This run uses the ASAP7 PDK with modified .lib files. The gates' delay, capacitance and power values were changed, so the results differ from those of the original ASAP7. The other PDK files (.lef, .gds, wire RC) are unchanged.

[config.mk]
export PLATFORM = asap7
export DESIGN_NAME = display_panel_capture_flat
export DESIGN_NICKNAME = d
export VERILOG_FILES = /design/src/rtl/display_panel_capture_pkg.sv /design/src/rtl/display_panel_capture_if.sv /design/src/rtl/display_capture_shift.sv /design/src/rtl/display_panel_capture.sv /design/src/flat_wrapper.sv
export SDC_FILE = /design/constraint.sdc
export NUM_CORES = 1
export LEC_CHECK = 0
export ABC_CLOCK_PERIOD_IN_PS = 790
export BUFFER_PORTS_ARGS = -buffer_cell BUFx2_ASAP7_75t_R
export CELL_PAD_IN_SITES_DETAIL_PLACEMENT = 0
export CELL_PAD_IN_SITES_GLOBAL_PLACEMENT = 2
export CORE_MARGIN = 1.5
export CORE_UTILIZATION = 44
export CORNER = TC
export CTS_CLUSTER_DIAMETER = 20
export CTS_CLUSTER_SIZE = 20
export DETAILED_ROUTE_END_ITERATION = 8
export GPL_ROUTABILITY_DRIVEN = 0
export GPL_TIMING_DRIVEN = 0
export PLACE_DENSITY_LB_ADDON = 0.1
export SYNTH_ARGS = -nofsm -noshare
export SYNTH_HDL_FRONTEND = slang
export SYNTH_HIERARCHICAL = 1
export SYNTH_MINIMUM_KEEP_SIZE = 0
export SYNTH_SLANG_ARGS = --single-unit
export TC_NLDM_LIB_FILES = /design/modified/asap7sc7p5t_AO_RVT_TT_nldm_211120.lib /design/modified/asap7sc7p5t_INVBUF_RVT_TT_nldm_220122.lib /design/modified/asap7sc7p5t_OA_RVT_TT_nldm_211120.lib /design/modified/asap7sc7p5t_SIMPLE_RVT_TT_nldm_211120.lib /design/modified/asap7sc7p5t_SEQ_RVT_TT_nldm_220123.lib
[constraint.sdc]
# times in ps, capacitances in fF
create_clock -name clk -period 790 [get_ports clk]
set_input_delay 79 -clock clk [delete_from_list [all_inputs] [get_ports clk]]
set_output_delay 79 -clock clk [all_outputs]
set_load 2 [all_outputs]
[src/rtl/display_panel_capture_pkg.sv]
// Shared types and helpers for the panel-side RGB shift-chain capture block.
// Pixel layout: {b,g,r} per segment, segment 0 in the LSBs, bit plane k at bit k of a channel.
package display_panel_capture_pkg;

  localparam int NUM_CH = 3;

  typedef enum logic {
    DRAIN_IDLE,
    DRAIN_SEND
  } drain_state_e;

  // Width helper that never collapses to zero bits for degenerate sizes.
  function automatic int clog2_min1(input int n);
    return (n > 1) ? $clog2(n) : 1;
  endfunction

  // Bit position of plane k of channel ch (0=r, 1=g, 2=b) of segment seg inside a pixel word.
  function automatic int pix_bit(input int seg, input int ch, input int k, input int bw);
    return (seg * NUM_CH + ch) * bw + k;
  endfunction

endpackage

[src/rtl/display_panel_capture_if.sv]
// Panel shift-chain inputs plus the pixel valid/ready output stream of the capture block.
// slave = capture block side, master = panel driver / pixel sink side.
interface display_panel_capture_if #(
  parameter int segments = 1,
  parameter int bitwidth = 8,
  parameter int columns  = 8,
  parameter int row_bits = 4
);
  import display_panel_capture_pkg::*;

  localparam int COL_W = clog2_min1(columns);

  logic                               panel_clk;
  logic [NUM_CH*segments-1:0]         panel_rgb;
  logic                               panel_latch;
  logic [row_bits-1:0]                panel_addr;
  logic                               out_valid;
  logic                               out_ready;
  logic [NUM_CH*bitwidth*segments-1:0] out_pixel;
  logic [COL_W-1:0]                   out_column;
  logic [row_bits-1:0]                out_row;

  modport slave (
    input  panel_clk, panel_rgb, panel_latch, panel_addr, out_ready,
    output out_valid, out_pixel, out_column, out_row
  );

  modport master (
    output panel_clk, panel_rgb, panel_latch, panel_addr, out_ready,
    input  out_valid, out_pixel, out_column, out_row
  );

endinterface

[src/rtl/display_capture_shift.sv]
// One segment's {b,g,r} shift chains, columns deep. chain_o already includes this cycle's
// shift so a latch arriving with a shift edge copies the freshly shifted bit.
module display_capture_shift
  import display_panel_capture_pkg::*;
#(
  parameter int columns = 8
) (
  input  logic                           clk,
  input  logic                           shift_en_i,
  input  logic [NUM_CH-1:0]              rgb_i,
  output logic [NUM_CH-1:0][columns-1:0] chain_o
);

  logic [NUM_CH-1:0][columns-1:0] chain_q, chain_d;

  // New bits enter at the top so the first bit after a latch ends up in column 0.
  always_comb begin
    chain_d = chain_q;
    if (shift_en_i) begin
      for (int ch = 0; ch < NUM_CH; ch++) begin
        chain_d[ch]            = chain_q[ch] >> 1;
        chain_d[ch][columns-1] = rgb_i[ch];
      end
    end
  end

  always_ff @(posedge clk) begin
    chain_q <= chain_d;
  end

  assign chain_o = chain_d;

endmodule

[src/rtl/display_panel_capture.sv]
// Panel-side receiver: rebuilds bit planes from the RGB shift chain, assembles rows and drains
// them as one pixel beat per column. Optional DISPLAY_PANEL_CAPTURE_LENGTH_CHECK_EN flags short chains.
module display_panel_capture
  import display_panel_capture_pkg::*;
#(
  parameter int segments = 1,
  parameter int bitwidth = 8,
  parameter int columns  = 8,
  parameter int row_bits = 4
) (
  input  logic                   clk,
  input  logic                   rst,
  display_panel_capture_if.slave bus,
  output logic                   overflow,
  output logic                   sync_err
);

  localparam int PIX_W = NUM_CH * bitwidth * segments;
  localparam int COL_W = clog2_min1(columns);
  localparam int PL_W  = clog2_min1(bitwidth);

  logic pclk_q, latch_q;
  logic shift_en, latch_rise;

  always_ff @(posedge clk) begin
    if (!rst) begin
      pclk_q  <= 1'b0;
      latch_q <= 1'b0;
    end else begin
      pclk_q  <= bus.panel_clk;
      latch_q <= bus.panel_latch;
    end
  end

  assign shift_en   = bus.panel_clk && !pclk_q;
  assign latch_rise = bus.panel_latch && !latch_q;

  logic [segments-1:0][NUM_CH-1:0][columns-1:0] chain;

  for (genvar s = 0; s < segments; s++) begin : g_seg
    display_capture_shift #(
      .columns(columns)
    ) u_shift (
      .clk       (clk),
      .shift_en_i(shift_en),
      .rgb_i     (bus.panel_rgb[s*NUM_CH +: NUM_CH]),
      .chain_o   (chain[s])
    );
  end

  logic [PL_W-1:0]     plane_q, plane_d, plane_eff;
  logic [row_bits-1:0] row_q, row_d, row_eff;
  logic                addr_mismatch, last_plane, row_done;

  // An address change mid-row restarts assembly: this latch becomes plane 0 of the new row.
  always_comb begin
    addr_mismatch = latch_rise && (plane_q != '0) && (bus.panel_addr != row_q);
    plane_eff     = addr_mismatch ? '0 : plane_q;
    row_eff       = (plane_eff == '0) ? bus.panel_addr : row_q;
    last_plane    = (plane_eff == PL_W'(bitwidth - 1));
    row_done      = latch_rise && last_plane;
    plane_d       = plane_q;
    row_d         = row_q;
    if (latch_rise) begin
      plane_d = last_plane ? '0 : plane_eff + 1'b1;
      row_d   = row_eff;
    end
  end

  always_ff @(posedge clk) begin
    if (!rst) begin
      plane_q <= '0;
      row_q   <= '0;
    end else begin
      plane_q <= plane_d;
      row_q   <= row_d;
    end
  end

  logic [columns-1:0][PIX_W-1:0] asm_q, asm_d;

  always_comb begin
    asm_d = asm_q;
    if (latch_rise) begin
      for (int c = 0; c < columns; c++)
        for (int s = 0; s < segments; s++)
          for (int ch = 0; ch < NUM_CH; ch++)
            for (int k = 0; k < bitwidth; k++)
              if (plane_eff == PL_W'(k))
                asm_d[c][pix_bit(s, ch, k, bitwidth)] = chain[s][ch][c];
    end
  end

  always_ff @(posedge clk) begin
    asm_q <= asm_d;
  end

  logic len_err;

`ifdef DISPLAY_PANEL_CAPTURE_LENGTH_CHECK_EN
  localparam int CNT_W = $clog2(columns + 1);

  logic [CNT_W-1:0] cnt_q, cnt_d, cnt_eff;

  // Count includes a shift arriving in the latch cycle; saturates at a full chain.
  always_comb begin
    cnt_eff = (shift_en && (cnt_q != CNT_W'(columns))) ? cnt_q + 1'b1 : cnt_q;
    cnt_d   = latch_rise ? '0 : cnt_eff;
    len_err = latch_rise && (cnt_eff != CNT_W'(columns));
  end

  always_ff @(posedge clk) begin
    if (!rst) cnt_q <= '0;
    else      cnt_q <= cnt_d;
  end
`else
  assign len_err = 1'b0;
`endif

  drain_state_e        state_q, state_d;
  logic [COL_W-1:0]    col_q, col_d;
  logic [row_bits-1:0] orow_q, orow_d;
  logic [columns-1:0][PIX_W-1:0] obuf_q;
  logic                load, ovf_set;

  always_comb begin
    state_d = state_q;
    col_d   = col_q;
    orow_d  = orow_q;
    load    = 1'b0;
    ovf_set = 1'b0;
    case (state_q)
      DRAIN_IDLE: begin
        if (row_done) begin
          state_d = DRAIN_SEND;
          col_d   = '0;
          orow_d  = row_eff;
          load    = 1'b1;
        end
      end
      DRAIN_SEND: begin
        ovf_set = row_done;
        if (bus.out_ready) begin
          if (col_q == COL_W'(columns - 1)) begin
            state_d = DRAIN_IDLE;
            col_d   = '0;
          end else begin
            col_d = col_q + 1'b1;
          end
        end
      end
      default: state_d = DRAIN_IDLE;
    endcase
  end

  always_ff @(posedge clk) begin
    if (!rst) begin
      state_q <= DRAIN_IDLE;
      col_q   <= '0;
      orow_q  <= '0;
    end else begin
      state_q <= state_d;
      col_q   <= col_d;
      orow_q  <= orow_d;
    end
  end

  always_ff @(posedge clk) begin
    if (load) obuf_q <= asm_d;
  end

  logic overflow_q, sync_err_q;

  always_ff @(posedge clk) begin
    if (!rst) begin
      overflow_q <= 1'b0;
      sync_err_q <= 1'b0;
    end else begin
      overflow_q <= overflow_q | ovf_set;
      sync_err_q <= sync_err_q | addr_mismatch | len_err;
    end
  end

  assign bus.out_valid  = (state_q == DRAIN_SEND);
  assign bus.out_pixel  = bus.out_valid ? obuf_q[col_q] : '0;
  assign bus.out_column = col_q;
  assign bus.out_row    = orow_q;
  assign overflow       = overflow_q;
  assign sync_err       = sync_err_q;

endmodule

[src/flat_wrapper.sv]
// flat-port wrapper written by rule: the top's interface ports become plain ports
module display_panel_capture_flat import display_panel_capture_pkg::*;
#(
  parameter int segments = 1,
  parameter int bitwidth = 8,
  parameter int columns  = 8,
  parameter int row_bits = 4
)
  (clk, rst, overflow, sync_err, bus_panel_clk, bus_panel_rgb, bus_panel_latch, bus_panel_addr, bus_out_ready, bus_out_valid, bus_out_pixel, bus_out_column, bus_out_row);
  display_panel_capture_if #(.segments(segments), .bitwidth(bitwidth), .columns(columns), .row_bits(row_bits)) bus_i ();
  input  logic clk;
  input  logic rst;
  output logic overflow;
  output logic sync_err;
  input wire logic [$bits(bus_i.panel_clk)-1:0] bus_panel_clk;
  input wire logic [$bits(bus_i.panel_rgb)-1:0] bus_panel_rgb;
  input wire logic [$bits(bus_i.panel_latch)-1:0] bus_panel_latch;
  input wire logic [$bits(bus_i.panel_addr)-1:0] bus_panel_addr;
  input wire logic [$bits(bus_i.out_ready)-1:0] bus_out_ready;
  output wire logic [$bits(bus_i.out_valid)-1:0] bus_out_valid;
  output wire logic [$bits(bus_i.out_pixel)-1:0] bus_out_pixel;
  output wire logic [$bits(bus_i.out_column)-1:0] bus_out_column;
  output wire logic [$bits(bus_i.out_row)-1:0] bus_out_row;
  assign bus_i.panel_clk = bus_panel_clk;
  assign bus_i.panel_rgb = bus_panel_rgb;
  assign bus_i.panel_latch = bus_panel_latch;
  assign bus_i.panel_addr = bus_panel_addr;
  assign bus_i.out_ready = bus_out_ready;
  assign bus_out_valid = bus_i.out_valid;
  assign bus_out_pixel = bus_i.out_pixel;
  assign bus_out_column = bus_i.out_column;
  assign bus_out_row = bus_i.out_row;
  display_panel_capture #(.segments(segments), .bitwidth(bitwidth), .columns(columns), .row_bits(row_bits)) u_core (.clk(clk), .rst(rst), .bus(bus_i), .overflow(overflow), .sync_err(sync_err));
endmodule
[asap7_excerpts/config.mk]
# Some lines of asap7/config.mk
# The design's config.mk overrides what is set with ?=.
export DONT_USE_CELLS          = *x1p*_ASAP7* *xp*_ASAP7*
export DONT_USE_CELLS          += SDF* ICG*
export PLACE_DENSITY ?= 0.60
export MIN_ROUTING_LAYER       ?= M2
export MIN_CLK_ROUTING_LAYER   ?= M4
export MAX_ROUTING_LAYER       ?= M7
[asap7_excerpts/tech.lef]
# Some lines of asap7/lef/asap7_tech_1x_201209.lef
LAYER M1
  TYPE ROUTING ;
  DIRECTION VERTICAL ;
  PITCH 0.036 ;
  WIDTH 0.018 ;
END M1
LAYER M2
  TYPE ROUTING ;
  DIRECTION HORIZONTAL ;
  WIDTH 0.018 ;
  PITCH 0.045 0.036 ;
END M2
LAYER M3
  TYPE ROUTING ;
  DIRECTION VERTICAL ;
  PITCH 0.036 ;
  WIDTH 0.018 ;
END M3
LAYER M4
  TYPE ROUTING ;
  DIRECTION HORIZONTAL ;
  PITCH 0.048 ;
  WIDTH 0.024 ;
END M4
LAYER M5
  TYPE ROUTING ;
  DIRECTION VERTICAL ;
  PITCH 0.048 ;
  WIDTH 0.024 ;
END M5
LAYER M6
  TYPE ROUTING ;
  DIRECTION HORIZONTAL ;
  PITCH 0.064 ;
  WIDTH 0.032 ;
END M6
LAYER M7
  TYPE ROUTING ;
  DIRECTION VERTICAL ;
  PITCH 0.064 ;
  WIDTH 0.032 ;
  TYPE ROUTING ;
  DIRECTION VERTICAL ;
END M7
# Some lines of asap7/lef/asap7sc7p5t_28_R_1x_220121a.lef
SITE asap7sc7p5t
  CLASS CORE ;
  SIZE 0.054 BY 0.270 ;
END asap7sc7p5t
[asap7_excerpts/setRC.tcl]
# Some lines of asap7/setRC.tcl
# Resistance in kohm and capacitance in fF, per um of wire. Final timing uses extracted values instead.
set_layer_rc -layer M2 -resistance 4.62311E-02 -capacitance 1.84542E-01
set_layer_rc -layer M3 -resistance 3.63251E-02 -capacitance 1.53955E-01
set_layer_rc -layer M4 -resistance 2.03083E-02 -capacitance 1.89434E-01
set_layer_rc -layer M5 -resistance 1.93005E-02 -capacitance 1.71593E-01
set_layer_rc -layer M6 -resistance 1.18619E-02 -capacitance 1.76146E-01
set_layer_rc -layer M7 -resistance 1.25311E-02 -capacitance 1.47030E-01
set_wire_rc -signal -resistance 3.23151E-02 -capacitance 1.73323E-01
set_wire_rc -clock -resistance 5.13971E-02 -capacitance 1.44549E-01
[asap7_excerpts/modified/cells.lib]
/* modified .lib (not the original values) */
/* Excerpt of the modified library that the flow read. Cells: for some kinds of gate, the type with
   the most instances after synthesis of the first run. Some cells of the worst setup path after
   synthesis of the first run are included. Some of that path's arcs have their delay table, with
   only the index points near the path's slews and loads. Where several tables fit an arc's edges,
   the slowest sets its delay; tables that set no delay on this path are left out. The other tables
   are samples, cut to their first index points. All files have the units and conditions of the
   first. Other cells, attributes and tables are omitted. */
/* /design/modified/asap7sc7p5t_AO_RVT_TT_nldm_211120.lib (modified) */
library (asap7sc7p5t_AO_RVT_TT_nldm_211120) {
  delay_model : table_lookup;
  capacitive_load_unit (1,ff);
  leakage_power_unit : "1pW";
  time_unit : "1ps";
  voltage_unit : "1V";
  nom_voltage : 0.7;
  lu_table_template (delay_template_7x7_x1) {
    variable_1 : input_net_transition;
    variable_2 : total_output_net_capacitance;
  }
  cell (AO21x1_ASAP7_75t_R) {
    area : 0.08748;
    leakage_power () {
      value : 87.3598;
    }
    pin (Y) {
      direction : output;
      function : "(A1 * A2) + (B)";
      max_capacitance : 46.08;
    }
    pin (A1) {
      direction : input;
      capacitance : 0.550465;
    }
    pin (A2) {
      direction : input;
      capacitance : 0.56432;
    }
    pin (B) {
      direction : input;
      capacitance : 0.56503;
    }
  }
  cell (AO31x2_ASAP7_75t_R) {
    area : 0.23328;
    pin (Y) {
      direction : output;
      function : "(A1 * A2 * A3) + (B)";
      max_capacitance : 92.16;
      timing () {
        related_pin : "B";
        timing_sense : positive_unate;
        timing_type : combinational;
        when : "(A1 * A2 * !A3)";
        cell_rise (delay_template_7x7_x1) {
          index_1 ("5, 10, 20");
          index_2 ("1.44, 2.88, 5.76");
          values ( \
            "25.6448, 30.1609, 37.5802", \
            "27.3967, 31.7943, 39.1597", \
            "31.0324, 35.473, 42.9219" \
          );
        }
      }
    }
    pin (A1) {
      direction : input;
      capacitance : 1.09648;
    }
    pin (A2) {
      direction : input;
      capacitance : 1.02063;
    }
    pin (A3) {
      direction : input;
      capacitance : 1.01044;
    }
    pin (B) {
      direction : input;
      capacitance : 0.902657;
    }
  }
}
/* /design/modified/asap7sc7p5t_INVBUF_RVT_TT_nldm_220122.lib (modified) */
library (asap7sc7p5t_INVBUF_RVT_TT_nldm_211120) {
  lu_table_template (delay_template_7x7_x1) {
    variable_1 : input_net_transition;
    variable_2 : total_output_net_capacitance;
  }
  power_lut_template (power_template_7x7_x1) {
    variable_1 : input_transition_time;
    variable_2 : total_output_net_capacitance;
  }
  cell (BUFx2_ASAP7_75t_R) {
    area : 0.0729;
    leakage_power () {
      value : 107.777;
    }
    pin (Y) {
      direction : output;
      function : "A";
      max_capacitance : 92.16;
      timing () {
        related_pin : "A";
        timing_sense : positive_unate;
        timing_type : combinational;
        cell_rise (delay_template_7x7_x1) {
          index_1 ("20, 40, 80");
          index_2 ("2.88, 5.76, 11.52, 23.04");
          values ( \
            "31.3834, 38.7882, 52.9391, 81.0778", \
            "38.1792, 45.6612, 59.8726, 87.9391", \
            "47.3402, 54.8764, 69.1643, 97.2971" \
          );
        }
      }
    }
    pin (A) {
      direction : input;
      capacitance : 0.571679;
    }
  }
  cell (INVx1_ASAP7_75t_R) {
    area : 0.04374;
    leakage_power () {
      value : 37.8575;
    }
    pin (Y) {
      direction : output;
      function : "!A";
      max_capacitance : 46.08;
      timing () {
        related_pin : "A";
        timing_sense : negative_unate;
        timing_type : combinational;
        cell_fall (delay_template_7x7_x1) {
          index_1 ("80, 160");
          index_2 ("2.88, 5.76");
          values ( \
            "52.4506, 74.4852", \
            "70.0975, 100.691" \
          );
        }
      }
      internal_power () {
        related_pin : "A";
        rise_power (power_template_7x7_x1) {
          index_1 ("5, 10, 20");
          index_2 ("0.72, 1.44, 2.88");
          values ( \
            "0.0972608, 0.0998056, 0.101525", \
            "0.0929896, 0.0953904, 0.0961256", \
            "0.091492, 0.0930096, 0.0960264" \
          );
        }
      }
    }
    pin (A) {
      direction : input;
      capacitance : 0.619928;
    }
  }
}
/* /design/modified/asap7sc7p5t_OA_RVT_TT_nldm_211120.lib (modified) */
library (asap7sc7p5t_OA_RVT_TT_nldm_211120) {
  lu_table_template (delay_template_7x7_x1) {
    variable_1 : input_net_transition;
    variable_2 : total_output_net_capacitance;
  }
  power_lut_template (power_template_7x7_x1) {
    variable_1 : input_transition_time;
    variable_2 : total_output_net_capacitance;
  }
  cell (OA31x2_ASAP7_75t_R) {
    area : 0.2187;
    leakage_power () {
      value : 219.79;
    }
    pin (Y) {
      direction : output;
      function : "(A1 * B1) + (A2 * B1) + (A3 * B1)";
      max_capacitance : 92.16;
      timing () {
        related_pin : "A3";
        timing_sense : positive_unate;
        timing_type : combinational;
        cell_rise (delay_template_7x7_x1) {
          index_1 ("20, 40, 80");
          index_2 ("1.44, 2.88");
          values ( \
            "29.3961, 33.2785", \
            "35.1633, 39.0822", \
            "43.4085, 47.4747" \
          );
        }
      }
      internal_power () {
        related_pin : "B1";
        when : "(!A1 * !A2 * A3)";
        rise_power (power_template_7x7_x1) {
          index_1 ("5, 10, 20");
          index_2 ("1.44, 2.88");
          values ( \
            "0.170207, 0.176562", \
            "0.167822, 0.174345", \
            "0.163483, 0.168871" \
          );
        }
      }
    }
    pin (A1) {
      direction : input;
      capacitance : 0.890574;
    }
    pin (A2) {
      direction : input;
      capacitance : 0.89518;
    }
    pin (A3) {
      direction : input;
      capacitance : 1.07428;
    }
    pin (B1) {
      direction : input;
      capacitance : 0.506818;
    }
  }
}
/* /design/modified/asap7sc7p5t_SIMPLE_RVT_TT_nldm_211120.lib (modified) */
library (asap7sc7p5t_SIMPLE_RVT_TT_nldm_211120) {
  lu_table_template (delay_template_7x7_x1) {
    variable_1 : input_net_transition;
    variable_2 : total_output_net_capacitance;
  }
  cell (AND2x2_ASAP7_75t_R) {
    area : 0.08748;
    leakage_power () {
      value : 175.25;
    }
    pin (Y) {
      direction : output;
      function : "(A * B)";
      max_capacitance : 92.16;
      timing () {
        related_pin : "A";
        timing_sense : positive_unate;
        timing_type : combinational;
        cell_rise (delay_template_7x7_x1) {
          index_1 ("5, 10, 20");
          index_2 ("1.44, 2.88, 5.76");
          values ( \
            "20.4065, 24.1694, 30.7071", \
            "21.6785, 25.4301, 31.993", \
            "24.1028, 27.848, 34.3942" \
          );
        }
      }
    }
    pin (A) {
      direction : input;
      capacitance : 0.633157;
    }
    pin (B) {
      direction : input;
      capacitance : 0.689482;
    }
  }
  cell (NAND2x1_ASAP7_75t_R) {
    area : 0.08748;
    leakage_power () {
      value : 107.658;
    }
    pin (Y) {
      direction : output;
      function : "(!A) + (!B)";
      max_capacitance : 46.08;
      timing () {
        related_pin : "B";
        timing_sense : negative_unate;
        timing_type : combinational;
        cell_rise (delay_template_7x7_x1) {
          index_1 ("40, 80");
          index_2 ("2.88, 5.76");
          values ( \
            "33.7714, 47.2523", \
            "45.9752, 63.1472" \
          );
        }
      }
    }
    pin (A) {
      direction : input;
      capacitance : 1.02979;
    }
    pin (B) {
      direction : input;
      capacitance : 1.02994;
    }
  }
  cell (NOR2x1_ASAP7_75t_R) {
    area : 0.08748;
    leakage_power () {
      value : 61.5471;
    }
    pin (Y) {
      direction : output;
      function : "(!A * !B)";
      max_capacitance : 46.08;
      timing () {
        related_pin : "A";
        timing_sense : negative_unate;
        timing_type : combinational;
        cell_rise (delay_template_7x7_x1) {
          index_1 ("5, 10");
          index_2 ("0.72, 1.44, 2.88");
          values ( \
            "12.4398, 16.2004, 23.6087", \
            "14.4552, 18.2454, 25.6922" \
          );
        }
      }
    }
    pin (A) {
      direction : input;
      capacitance : 0.911238;
    }
    pin (B) {
      direction : input;
      capacitance : 0.925634;
    }
  }
  cell (OR3x1_ASAP7_75t_R) {
    area : 0.08748;
    leakage_power () {
      value : 108.665;
    }
    pin (Y) {
      direction : output;
      function : "(A) + (B) + (C)";
      max_capacitance : 46.08;
      timing () {
        related_pin : "A";
        timing_sense : positive_unate;
        timing_type : combinational;
        cell_rise (delay_template_7x7_x1) {
          index_1 ("5, 10, 20");
          index_2 ("0.72, 1.44, 2.88");
          values ( \
            "12.3734, 15.2195, 20.6281", \
            "13.9318, 16.7725, 22.1896", \
            "16.6055, 19.4531, 24.8762" \
          );
        }
      }
    }
    pin (A) {
      direction : input;
      capacitance : 0.727556;
    }
    pin (B) {
      direction : input;
      capacitance : 0.680266;
    }
    pin (C) {
      direction : input;
      capacitance : 0.680618;
    }
  }
  cell (XNOR2x1_ASAP7_75t_R) {
    area : 0.17496;
    leakage_power () {
      value : 327.611;
    }
    pin (Y) {
      direction : output;
      function : "(A * B) + (!A * !B)";
      max_capacitance : 46.08;
      timing () {
        related_pin : "A";
        timing_sense : positive_unate;
        timing_type : combinational;
        when : "B";
        cell_rise (delay_template_7x7_x1) {
          index_1 ("5, 10");
          index_2 ("0.72, 1.44");
          values ( \
            "30.1153, 33.5102", \
            "32.3581, 35.6037" \
          );
        }
      }
    }
    pin (A) {
      direction : input;
      capacitance : 1.54995;
    }
    pin (B) {
      direction : input;
      capacitance : 1.54668;
    }
  }
}
/* /design/modified/asap7sc7p5t_SEQ_RVT_TT_nldm_220123.lib (modified) */
library (asap7sc7p5t_SEQ_RVT_TT_nldm_220123) {
  lu_table_template (delay_template_7x7) {
    variable_1 : input_net_transition;
    variable_2 : total_output_net_capacitance;
  }
  power_lut_template (passive_power_template_7x1) {
    variable_1 : input_transition_time;
  }
  cell (DFFHQNx1_ASAP7_75t_R) {
    area : 0.2916;
    leakage_power () {
      value : 151.626;
    }
    pin (QN) {
      direction : output;
      function : "IQN";
      max_capacitance : 46.08;
      timing () {
        related_pin : "CLK";
        timing_sense : non_unate;
        timing_type : rising_edge;
        cell_rise (delay_template_7x7) {
          index_1 ("5, 10, 20");
          index_2 ("2.88, 5.76");
          values ( \
            "99.6905, 121.914", \
            "102.584, 124.805", \
            "108.027, 130.249" \
          );
        }
      }
    }
    pin (CLK) {
      direction : input;
      capacitance : 0.579178;
      internal_power () {
        when : "(!D * !QN)";
        fall_power (passive_power_template_7x1) {
          index_1 ("5, 10");
          values ( \
            "0.636959, 0.63315" \
          );
        }
      }
    }
    pin (D) {
      direction : input;
      capacitance : 0.681763;
    }
    ff (IQN,IQNN) {
      clocked_on : "CLK";
      next_state : "!D";
    }
  }
}
The following results are with the modified .lib, not the original.
Word-level counts from Yosys, hierarchy flattened
Cells that the tools add are included.
{"block": "classes", "bitwise": 3, "n_eq_ne": 11, "magnitude_cmp": 1, "n_addsub": 2, "n_mux": 210, "n_reduce_logical": 11}
{"cell": "$mux 1", "count": 197}
{"cell": "$mux 192", "count": 1}
{"cell": "$bmux 24 s3", "count": 1}
{"cell": "$mux 24", "count": 3}
{"cell": "$eq 3x3->1 const B", "count": 5}
{"cell": "$mux 3", "count": 5}
{"cell": "$add 3x1->3 const B", "count": 2}
{"cell": "$eq 3x2->1 const B", "count": 2}
{"cell": "$pmux 3 s2", "count": 1}
{"cell": "$logic_and 1x1->1", "count": 5}
{"cell": "$lt 3x4->1 const B", "count": 1}
{"cell": "$mux 4", "count": 1}
{"cell": "$ne 4x4->1", "count": 1}
{"cell": "$reduce_and 2->1", "count": 2}
{"cell": "$eq 3x1->1 const B", "count": 1}
{"cell": "$logic_not 3->1", "count": 1}
{"cell": "$reduce_bool 3->1", "count": 1}
{"cell": "$logic_not 1->1", "count": 2}
{"cell": "$ne 2x1->1 const B", "count": 1}
{"cell": "$ne 2x2->1 const B", "count": 1}
{"cell": "$or 1x1->1", "count": 2}
{"cell": "$pmux 1 s2", "count": 1}
{"cell": "$not 1->1", "count": 1}
{"block": "totals", "reg_bits": 427, "in_bits": 12}

Longest topological paths before layout
Gate-level depths: netlist of the first run.
{"block": "logic_depth", "ltp_word": 9, "ltp_mapped": 9}

Modules after synthesis
Netlist of the first run, hierarchy kept.
{"mod": "display_panel_capture", "instances": 1, "cells_per_inst": 2111, "area_each_um2": 292.839, "seq_area_each_um2": 110.516}
{"mod": "display_capture_shift", "instances": 1, "cells_per_inst": 87, "area_each_um2": 13.078, "seq_area_each_um2": 6.998}

Worst setup path after synthesis of the first run
Ideal clock, no wire load.
{"block": "synth_path", "path_kind": "register to register", "startpoint": "register u_core.plane_q[2]", "endpoint": "register u_core/obuf_q[100] in the netlist's numbering", "setup_time_ps": 33.8, "t_required_ps": 756.2, "path_stages_with_launch": 7, "setup_slack_ps": 379.3, "n_path_buf": 2, "period_less_slack_ps": 410.7, "arrival_time_ps": 376.8, "cell_sequence": "DFFHQNx1 > INVx1 > NAND2x1 > BUFx2 > BUFx2 > OA31x2 > AO31x2"}
{"block": "synth_between", "elab_chain_len": 8}
{"element": "from (decl)", "line": "display_panel_capture.sv:51", "source": "logic [PL_W-1:0] plane_q, plane_d, plane_eff;"}
{"element": "from (signal assigned)", "line": "display_panel_capture.sv:75", "source": "plane_q <= plane_d;"}
{"element": "$reduce_bool 3->1", "line": "display_panel_capture.sv:57", "source": "addr_mismatch = latch_rise && (plane_q != '0) && (bus.panel_addr != row_q);"}
{"element": "$logic_and 1x1->1 (2 in a row)", "line": "display_panel_capture.sv:57"}
{"element": "$mux 3 (*)", "line": "display_panel_capture.sv:58", "source": "plane_eff = addr_mismatch ? '0 : plane_q;"}
{"element": "$eq 3x3->1", "line": "display_panel_capture.sv:60", "source": "last_plane = (plane_eff == PL_W'(bitwidth - 1));"}
{"element": "$logic_and 1x1->1", "line": "display_panel_capture.sv:61", "source": "row_done = latch_rise && last_plane;"}
{"element": "$mux 1", "line": "display_panel_capture.sv:134", "source": "if (row_done) begin"}
{"element": "$mux 1", "line": "display_panel_capture.sv:132", "source": "case (state_q)"}
{"element": "to (signal assigned)", "line": "display_panel_capture.sv:169", "source": "if (load) obuf_q <= asm_d;"}
{"element": "to (decl)", "line": "display_panel_capture.sv:123", "source": "logic [columns-1:0][PIX_W-1:0] obuf_q;"}
Every way passes the cells marked *; elsewhere a longest branch is shown, timed or not.
A chain may end at the register's enable or synchronous reset.

Final worst setup path of the first run
{"block": "layout_path", "startpoint": "register u_core.col_q[1] (netlist: u_core/bus.out_column[1])", "endpoint": "output port bus_out_pixel[4]"}
{"block": "layout_between", "elab_chain_len": 3}
{"element": "from (decl)", "line": "display_panel_capture.sv:121", "source": "logic [COL_W-1:0] col_q, col_d;"}
{"element": "from (signal assigned)", "line": "display_panel_capture.sv:163", "source": "col_q <= col_d;"}
{"element": "$bmux 24 s3", "line": "display_panel_capture.sv:185", "source": "assign bus.out_pixel = bus.out_valid ? obuf_q[col_q] : '0;"}
{"element": "$mux 24 (implied by the code)", "line": "display_panel_capture.sv:185"}
{"element": "$mux 24", "line": "display_panel_capture.sv:185"}
{"element": "to (decl)", "line": "flat_wrapper.sv:21", "source": "output wire logic [$bits(bus_i.out_pixel)-1:0] bus_out_pixel;"}
No other way between the ends. The select of a mux whose other input is x is not followed.

The excerpt's cells in the synthesized netlist of the first run
{"lib_cell": "DFFHQNx1", "count": 403, "total_area_um2": 117.515}
{"lib_cell": "INVx1", "count": 315, "total_area_um2": 13.778}
{"lib_cell": "BUFx2", "count": 174, "total_area_um2": 12.685}
{"lib_cell": "OA31x2", "count": 145, "total_area_um2": 31.712}
{"lib_cell": "AND2x2", "count": 130, "total_area_um2": 11.372}
{"lib_cell": "AO21x1", "count": 127, "total_area_um2": 11.110}
{"lib_cell": "NAND2x1", "count": 122, "total_area_um2": 10.673}
{"lib_cell": "OR3x1", "count": 121, "total_area_um2": 10.585}
{"lib_cell": "AO31x2", "count": 120, "total_area_um2": 27.994}
{"lib_cell": "NOR2x1", "count": 8, "total_area_um2": 0.700}
{"lib_cell": "XNOR2x1", "count": 4, "total_area_um2": 0.700}
{"lib_cell": "types not in the excerpt (22)", "count": 529, "total_area_um2": 57.095}
{"lib_cell": "all cells", "count": 2198, "total_area_um2": 305.918}

Cell delays on the worst setup path before layout of the first run
Ideal clock, no wire load.
{"block": "synth_path_start", "path_kind": "register to register", "launch_clock_arrival_ps": 0.0}
{"lib_cell": "DFFHQNx1", "arc": "CLK -> QN", "edges": "rise -> rise", "input_slew_ps": 0.0, "fanout": 7, "load_cap_fF": 4.36, "cell_delay_ps": 108.2, "t_out_ps": 108.2}
{"lib_cell": "INVx1", "arc": "A -> Y", "edges": "rise -> fall", "input_slew_ps": 82.3, "fanout": 4, "load_cap_fF": 3.58, "cell_delay_ps": 58.3, "t_out_ps": 166.5}
{"lib_cell": "NAND2x1", "arc": "B -> Y", "edges": "fall -> rise", "input_slew_ps": 66.4, "fanout": 5, "load_cap_fF": 2.96, "cell_delay_ps": 42.3, "t_out_ps": 208.8}
{"lib_cell": "BUFx2", "arc": "A -> Y", "edges": "rise -> rise", "input_slew_ps": 48.5, "fanout": 10, "load_cap_fF": 5.67, "cell_delay_ps": 47.4, "t_out_ps": 256.2}
{"lib_cell": "BUFx2", "arc": "A -> Y", "edges": "rise -> rise", "input_slew_ps": 36.0, "fanout": 10, "load_cap_fF": 10.74, "cell_delay_ps": 56.6, "t_out_ps": 312.8}
{"lib_cell": "OA31x2", "arc": "A3 -> Y", "edges": "rise -> rise", "input_slew_ps": 62.3, "fanout": 1, "load_cap_fF": 0.90, "cell_delay_ps": 38.3, "t_out_ps": 351.0}
{"lib_cell": "AO31x2", "arc": "B -> Y", "edges": "rise -> rise", "input_slew_ps": 12.0, "fanout": 1, "load_cap_fF": 0.68, "cell_delay_ps": 25.8, "t_out_ps": 376.8}
{"block": "synth_path_end", "arrival_time_ps": 376.8, "t_required_ps": 756.2, "setup_slack_ps": 379.3}

The following results are with the modified .lib, not the original.
==> results of run 1 <==
synth_stat cells (all sizes together):
master and instances:
DFFHQN 403, INV 317, BUF 235, OA31 145
AND2 130, AO21 127, OA21 125, NAND2 124
OR3 121, AO31 120, OA211 106, OR4 101
OAI21 71, AND3 31, NOR2 8, AND4 6
AOI21 6, OR5 6, XNOR2 5, XOR2 4
AND5 3, OR2 3, AO32 1
critical path, stage by stage, from the launching register on:
cell and delay, ps:
DFFHQNx1 118, INVx1 85, BUFx2 76, OA211x2 61, OR3x1 32, AND3x1 24, BUFx2 30
stage by stage:
step / setup WS [ps] / std cells / utilization
final: 147 / 2526 / 0.471
after global routing: 129 / 2526 / 0.471
after CTS: 143 / 2526 / 0.471
after detailed placement: 289 / 2485 / 0.458
after global placement: 293 / 2485 / 0.458
after floorplan: 379 / 2198 / -
sequential cells by signal, summed over array words and instances (netlist names):
register,count
u_core/plane_q,3
u_core/sync_err,1
u_core/obuf_q,192
u_core/row_q,4
u_core/bus.out_row,4
u_core/latch_q,1
u_core/overflow,1
u_core/bus.out_valid,1
u_core/g_seg.u_shift/chain_q,24
u_core/asm_q,168
u_core/pclk_q,1
u_core/bus.out_column,3
cell usage in the layout, fill, tap and decap left out, types with 106 or more instances in the layout:
cell type	count
BUFx2	233
OA21x2	125
DFFHQNx1	403
AND2x2	130
NAND2x1	122
OA31x2	145
AO21x1	127
OA211x2	106
INVx1	315
AO31x2	120
OR3x1	121
logic make-up after synthesis:
logic type      synth area share
xor+xnor                 0.00510
buf+inv                    0.108
simple gates               0.159
compound gates             0.343
flops                      0.384
routing by layer:
layer	track usage	vias to the layer above	wire length, um
M7	0	-	0
M6	0	0	0
M5	0.0119	0	132
M4	0.0253	102	672
M3	0.244	1055	4300
M2	0.303	12300	3900
M1	-	7663	-
where the power goes:
part / switching (mW) / internal (mW) / leakage, nW / total, mW
logic: 0.0947 / 0.0479 / 214 / 0.143
registers: 0.0107 / 0.718 / 58.1 / 0.729
clock network: 0.248 / 0.126 / 9.61 / 0.374
final cells by class:
class / instances / area [um^2]
flip-flops and latches: 403 / 118
inverters: 317 / 14.0
clock inverters: 2 / 0.656
repair buffers: 59 / 4.30
clock buffers: 24 / 7.26
plain buffers: 235 / 19.0
fillers: 3446 / 365
well taps: 243 / 7.09
multi-input cells: 1243 / 155
final timing paths:
| kind | from | endpoint | slack [ps] |
|---|---|---|---|
| worst max register to register | u_core/plane_q[2] | u_core/obuf_q[77] | 290 |
| worst min-delay path | bus_out_ready | u_core/bus.out_column[1] | 8 |
| worst min register to register | u_core/sync_err | u_core/sync_err | 86 |
| worst max-delay path | u_core/bus.out_column[1] | bus_out_pixel[4] | 147 |
==> flow_summary.ini, run 1 <==
[grt]
grt_pass1_wl_mm = 12.4
grt_max_degree = 21
grt.overflow.total = 0
grt_pass1_vias = 18100
grt_util_all_layers = 0.120

[job]
maxCapViolations = 0

[worst_hold_path]
hold_path_depth = 4
hp-class = input pin to register

[critical_path]
cp-start-kind = register
reg2reg_depth = 6
crit_type = register to output pin
crit_fanout = 10
cp.required_ps = 711
critPathArrivalTime_ps = 564
endpoint_kind = output pin

[clock_network]
cts_made_buffers = 24
htreeDepth = 1
clk_latency_ps = 127
cts_setup_buffers = 0
cts_tree = done
root_buffer = BUFx8
cts.sinks = 403
path_clk_slew_ps = 23
clk_path_buf_depth = 3
cts-hold-fix-buffers = 15
post_cts_resize_count = 0

[sta]
setup_viol = 0
hold_viol_final = 0
post-route-min-period_ps = 643
worst_pin_slew_ps = 128
rsz0062_at_grt = false
maxSlewHeadroom = 0.599
skew_ps = 13.9
fmax_mhz = 1560
holdWs_ps = 7.53
tns_ps = 0
min_period_over_period = 0.814
drv_slew = 0

[cells_and_area]
nets = 2295
layout-drive-gt1-share = 0.418
design_area_um2 = 325
antenna_cells = 0
syn_to_final_growth_pct = 6.31

[routing]
num_vias = 21100
via_per_inst = 8.35
drc = 0
avgRoutedWirePerCell_um = 3.57
drt_iter0_drc = 478
final_antenna_net_count = 0
routed_wl_mm = 9.01
drtPass1Iterations = 4

[synth]
synth_seq_cells = 403
syn_area_um2 = 306
synth_area_leaders = DFFHQNx1, OA31x2, AO31x2
ys_warn_count = 34
yosysTopAreaCell = DFFHQNx1
yosysSeqAreaShare = 0.384
yosysTopAreaCellShare = 0.384
syn-num-nets = 2210
synth_cell_types = 33
syn-mean-instance-area_um2 = 0.139
syn-instance-count = 2198

[floorplanning]
die_w_um = 29.4
fp.dieH_um = 29.4
rows = 97
core-area_um2 = 690
num_io_pins = 46
start_util = 0.443
die_area_um2 = 862

[power_and_ir_drop]
ir_worst_vdd_uv = 2480
cellPowerDensity_mw_per_mm2 = 3830
power_mw = 1.25
leakage_nw = 282

[placed_design]
dp_hpwl_mm = 6.52
place_area_um2 = 316
port_buffers = 44

[run_status]
status = complete, no violations
(Power assumes the default switching activity.)
==> inputs of run 2 (changes only) <==
Settings changed: ABC_CLOCK_PERIOD_IN_PS 790 to 530, CORE_UTILIZATION 44 to 39.
Clock period 790 ps to 530 ps, I/O delays scaled along.
The following results are with the modified .lib, not the original.
==> flow_summary.ini, run 2 (same netlist as run 1, synthesis figures left out) <==
[critical_path]
cp_slowest_cell = DFFHQNx1
crit_top_cell = BUFx12f
cpPeakStageDelay_ps = 96
critPathArrivalTime_ps = 470
crit_fanout = 10
crit_type = register to output pin
cp-start-kind = register
cp.required_ps = 477
crit_chain = BUFx6f -> BUFx12f -> BUFx12f -> NAND2x1 -> OA211x2 -> OR3x1 -> AND3x1 -> BUFx2
endpoint_kind = output pin

[sta]
rsz0062_at_grt = true
min_period_over_period = 0.986
fmax_mhz = 1910
skew_ps = 13.6
layout_setup_ws_ps = 7.46
worst_pin_slew_ps = 122
hold_viol_final = 0
maxSlewHeadroom = 0.620
drv_slew = 0
setup_viol = 0
post-route-min-period_ps = 523

[placed_design]
port_buffers = 44
pre_cts_ws_ps = 30.3
dp_hpwl_mm = 6.77

[grt]
grt_util_all_layers = 0.112
grt_max_degree = 21
grt_pass1_vias = 18200
grt.overflow.total = 0
grt_pass1_wl_mm = 12.8

[routing]
m4_length_um = 573
num_vias = 21100
final_antenna_net_count = 0
drtPass1Iterations = 4
avgRoutedWirePerCell_um = 3.67
wl_m2_mm = 4.21
dr_wl_m3_mm = 4.48
drt_iter0_drc = 352
routed_wl_mm = 9.40
drc = 0
via_per_inst = 8.25

[cells_and_area]
most-common-layout-cells = DFFHQNx1, INVx1, BUFx2
nFillCells = 3887
largest_reg_flops = 192
antenna_cells = 0
nets = 2317
layout_commonest_cell = DFFHQNx1
syn_to_final_growth_pct = 7.86
layout-drive-gt1-share = 0.426
regMostFlops = u_core/obuf_q
top_regs = u_core/obuf_q x192, u_core/asm_q x168, u_core/g_seg.u_shift/chain_q x24
ff_latch_area_um2 = 118
multiInputGateArea_um2 = 155

[clock_network]
cts.sinks = 403
root_buffer = BUFx8
clk_path_buf_depth = 3
cts_tree = done
clk_latency_ps = 126
htreeDepth = 1
path_clk_slew_ps = 24
cts_made_buffers = 24

[floorplanning]
die_area_um2 = 961
core-area_um2 = 778
start_util = 0.393
fp.dieH_um = 31.0
num_io_pins = 46
die_w_um = 31.0
rows = 103

[run_status]
status = complete, no violations

[power_and_ir_drop]
cellPowerDensity_mw_per_mm2 = 5650
leakage_nw = 292
ir_worst_vdd_uv = 2680
power_mw = 1.86

[worst_hold_path]
hp-class = input pin to register

[job]
maxCapViolations = 0
[run 2: final timing paths]
path / startpoint / endpoint / slack (ps) / cells past startpoint
min reg2reg: u_core/sync_err / u_core/sync_err / 88 / 1
max reg2reg: u_core/plane_q[2] / u_core/obuf_q[73] / 14 / 6
min: bus_out_ready / u_core/bus.out_column[1] / 6 / 5
max: u_core/bus.out_column[0] / bus_out_pixel[6] / 7 / 8
[run 2: where the power goes]
| group | switching (mW) | total (mW) | leakage (nW) | internal (mW) |
|---|---|---|---|---|
| registers | 0.0160 | 1.09 | 58.1 | 1.07 |
| clock network | 0.369 | 0.562 | 9.76 | 0.192 |
| logic | 0.143 | 0.216 | 224 | 0.0726 |
[run 2: final cells by class]
| cell class | count | area share |
|---|---|---|
| Sequential cell | 403 | 0.356 |
| Clock inverter | 1 | 0.00133 |
| Multi-Input combinational cell | 1243 | 0.471 |
| Clock buffer | 25 | 0.0230 |
| Inverter | 317 | 0.0426 |
| Timing Repair Buffer | 81 | 0.0194 |
| Buffer | 235 | 0.0637 |
| Tap cell | 258 | 0.0228 |
[run 2: worst max-delay path: cells and delay by family, from the launching register on]
kind            cells  cell delay, ps
compound gates      1              39
buf+inv             4             128
flops               1              96
simple gates        3              70
[run 2: per-stage QoR]
stage	cell area, um^2	TNS [ps]	hold slack, ps	utilization	std cells
global route	330	-49.0	1.22	0.424	2563
global placement	317	0	78.0	0.407	2500
CTS	328	-13.3	0.516	0.422	2560
finish	330	0	6.30	0.424	2563
detailed placement	317	0	78.2	0.407	2500
floorplan	306	0	55.0	-	2198
[run 2: repair_timing]
item,in CTS,in global routing
pin swaps,0,8
hold endpoints to repair,19,0
endpoints found under the setup margin,24,24
gates cloned,0,3
hold buffers,32,0
resized for setup,34,55
setup buffers,2,0
[run 2: layer usage]
layer | vias up | part of all wire | GRT usage
M1 | 7706 | - | -
M3 | 955 | 0.48 | 0.227
M7 | - | 0 | 0
M2 | 12400 | 0.45 | 0.284
M6 | 0 | 0 | 0
M5 | 0 | 0.015 | 0.0122
M4 | 90 | 0.061 | 0.0210
==> inputs of run 3 (changes only) <==
Settings changed: RECOVER_POWER set to 25.
The following results are with the modified .lib, not the original.
==> flow_summary.ini, run 3 (same netlist as run 1, synthesis figures left out) <==
[run_status]
status = complete, no violations

[job]
maxCapViolations = 0

[power_and_ir_drop]
p_clk_frac = 0.302
leakage_nw = 290
cellPowerDensity_mw_per_mm2 = 5660
switchingPower_mw = 0.528
ir_worst_vdd_uv = 2680
p_int_mw = 1.33
combPwrFrac = 0.115
power_frac_seq = 0.584
power_mw = 1.86
netSwitchingFraction = 0.283

[routing]
drtPass1Iterations = 4
wl_m2_mm = 4.20
drt_iter0_drc = 347
drc = 0
via_per_inst = 8.23
num_vias = 21100
routed_wl_mm = 9.40
final_antenna_net_count = 0
avgRoutedWirePerCell_um = 3.67
m4_length_um = 582
dr_wl_m3_mm = 4.47

[placed_design]
port_buffers = 44
dp_cells = 2500
dp_hpwl_mm = 6.77

[worst_hold_path]
hp-class = input pin to register

[critical_path]
endpoint_kind = output pin
crit_type = register to output pin
critPathArrivalTime_ps = 471
crit_top_cell = BUFx12f
crit_family = buffers and inverters
cp.required_ps = 477
crit_fanout = 10
cp-start-kind = register
cpPeakStageDelay_ps = 96
path_buf_inv = 4
reg2reg_slack_ps = 20
cp_slowest_cell = DFFHQNx1
crit_chain = BUFx6f -> BUFx12f -> BUFx12f -> NAND2x1 -> OA211x2 -> OR3x1 -> AND3x1 -> BUFx2

[floorplanning]
core-area_um2 = 778
die_area_um2 = 961
fp.dieH_um = 31.0
rows = 103
num_io_pins = 46
die_w_um = 31.0
start_util = 0.393

[clock_network]
clk_latency_ps = 126
cts.sinks = 403
root_buffer = BUFx8
htreeDepth = 1
cts_tree = done
cts_made_buffers = 24
path_clk_slew_ps = 24
clk_path_buf_depth = 3

[cells_and_area]
final_cells = 2563
antenna_cells = 0
top_regs = u_core/obuf_q x192, u_core/asm_q x168, u_core/g_seg.u_shift/chain_q x24
layout-drive-gt1-share = 0.425
nets = 2317
most-common-layout-cells = DFFHQNx1, INVx1, BUFx2
syn_to_final_growth_pct = 7.61
regMostFlops = u_core/obuf_q
layout_commonest_cell = DFFHQNx1
nFillCells = 3894
largest_reg_flops = 192

[sta]
maxSlewHeadroom = 0.589
drv_slew = 0
hold_viol_final = 0
min_period_over_period = 0.988
skew_ps = 13.5
post-route-min-period_ps = 524
rsz0062_at_grt = true
worst_pin_slew_ps = 132
setup_viol = 0
fmax_mhz = 1910

[grt]
grt_util_all_layers = 0.112
grt_pass1_vias = 18200
grt_pass1_wl_mm = 12.8
grt_max_degree = 21
grt.overflow.total = 0
## run 3: tightest hold or removal path, stage by stage
cell	delay (ps)
BUFx2	16
BUFx2	29
AO21x1	25
NAND2x1	9
OA21x2	23
## run 3: cell type report
cell class,instances,area [um^2],share of cell area
plain buffers,235,20.4,0.0619
clock buffers,25,7.58,0.0230
inverters,317,13.9,0.0423
multi-input cells,1243,155,0.472
flip-flops and latches,403,118,0.357
well taps,258,7.52,0.0229
repair buffers,81,6.39,0.0194
clock inverters,1,0.437,0.00133
## run 3: per-stage QoR
step | hold WS (ps) | TNS, ps | setup WS, ps | area, um^2 | utilization
after floorplan | 55.0 | 0 | 119 | 306 | -
after global placement | 78.0 | 0 | 30.1 | 317 | 0.407
after detailed placement | 78.2 | 0 | 30.3 | 317 | 0.407
after CTS | 0.516 | -13.3 | -3.81 | 328 | 0.422
after global routing | 1.22 | -49.0 | -5.39 | 329 | 0.423
final | 6.48 | 0 | 6.47 | 329 | 0.423
## run 3: power groups by stage
| stage | Combinational (mW) | Sequential [mW] | Clock, mW |
|---|---|---|---|
| 5_1_grt | 0.224 | 1.09 | 0.591 |
| 6_report | 0.214 | 1.09 | 0.562 |
| 4_1_cts | 0.217 | 1.09 | 0.567 |
| 2_1_floorplan | 0.167 | 1.13 | 0 |
| 3_5_place_dp | 0.213 | 1.13 | 0 |
| 3_3_place_gp | 0.212 | 1.13 | 0 |
## run 3: per-layer routing
metal | track usage | up-vias | share of wire
M3 | 0.227 | 929 | 0.48
M2 | 0.284 | 12400 | 0.45
M5 | 0.0122 | 0 | 0.015
M4 | 0.0210 | 95 | 0.062
M6 | 0 | 0 | 0
M1 | - | 7706 | -
M7 | 0 | - | 0
## run 3: final timing paths
kind,startpoint,endpoint,cells after the start
worst max-delay path,u_core/bus.out_column[0],bus_out_pixel[6],8
worst min-delay path,bus_out_ready,u_core/bus.out_column[1],5
worst max register to register,u_core/plane_q[2],u_core/obuf_q[73],6
worst min register to register,u_core/sync_err,u_core/sync_err,1
## run 3: repair_timing
item | 4_1_cts | 5_1_grt
setup endpoints to repair | 24 | 24
cloned | 0 | 3
setup buffers | 2 | 0
hold buffers | 32 | 0
resized for setup | 34 | 55
hold endpoints to repair | 19 | 0
pin swaps | 0 | 8
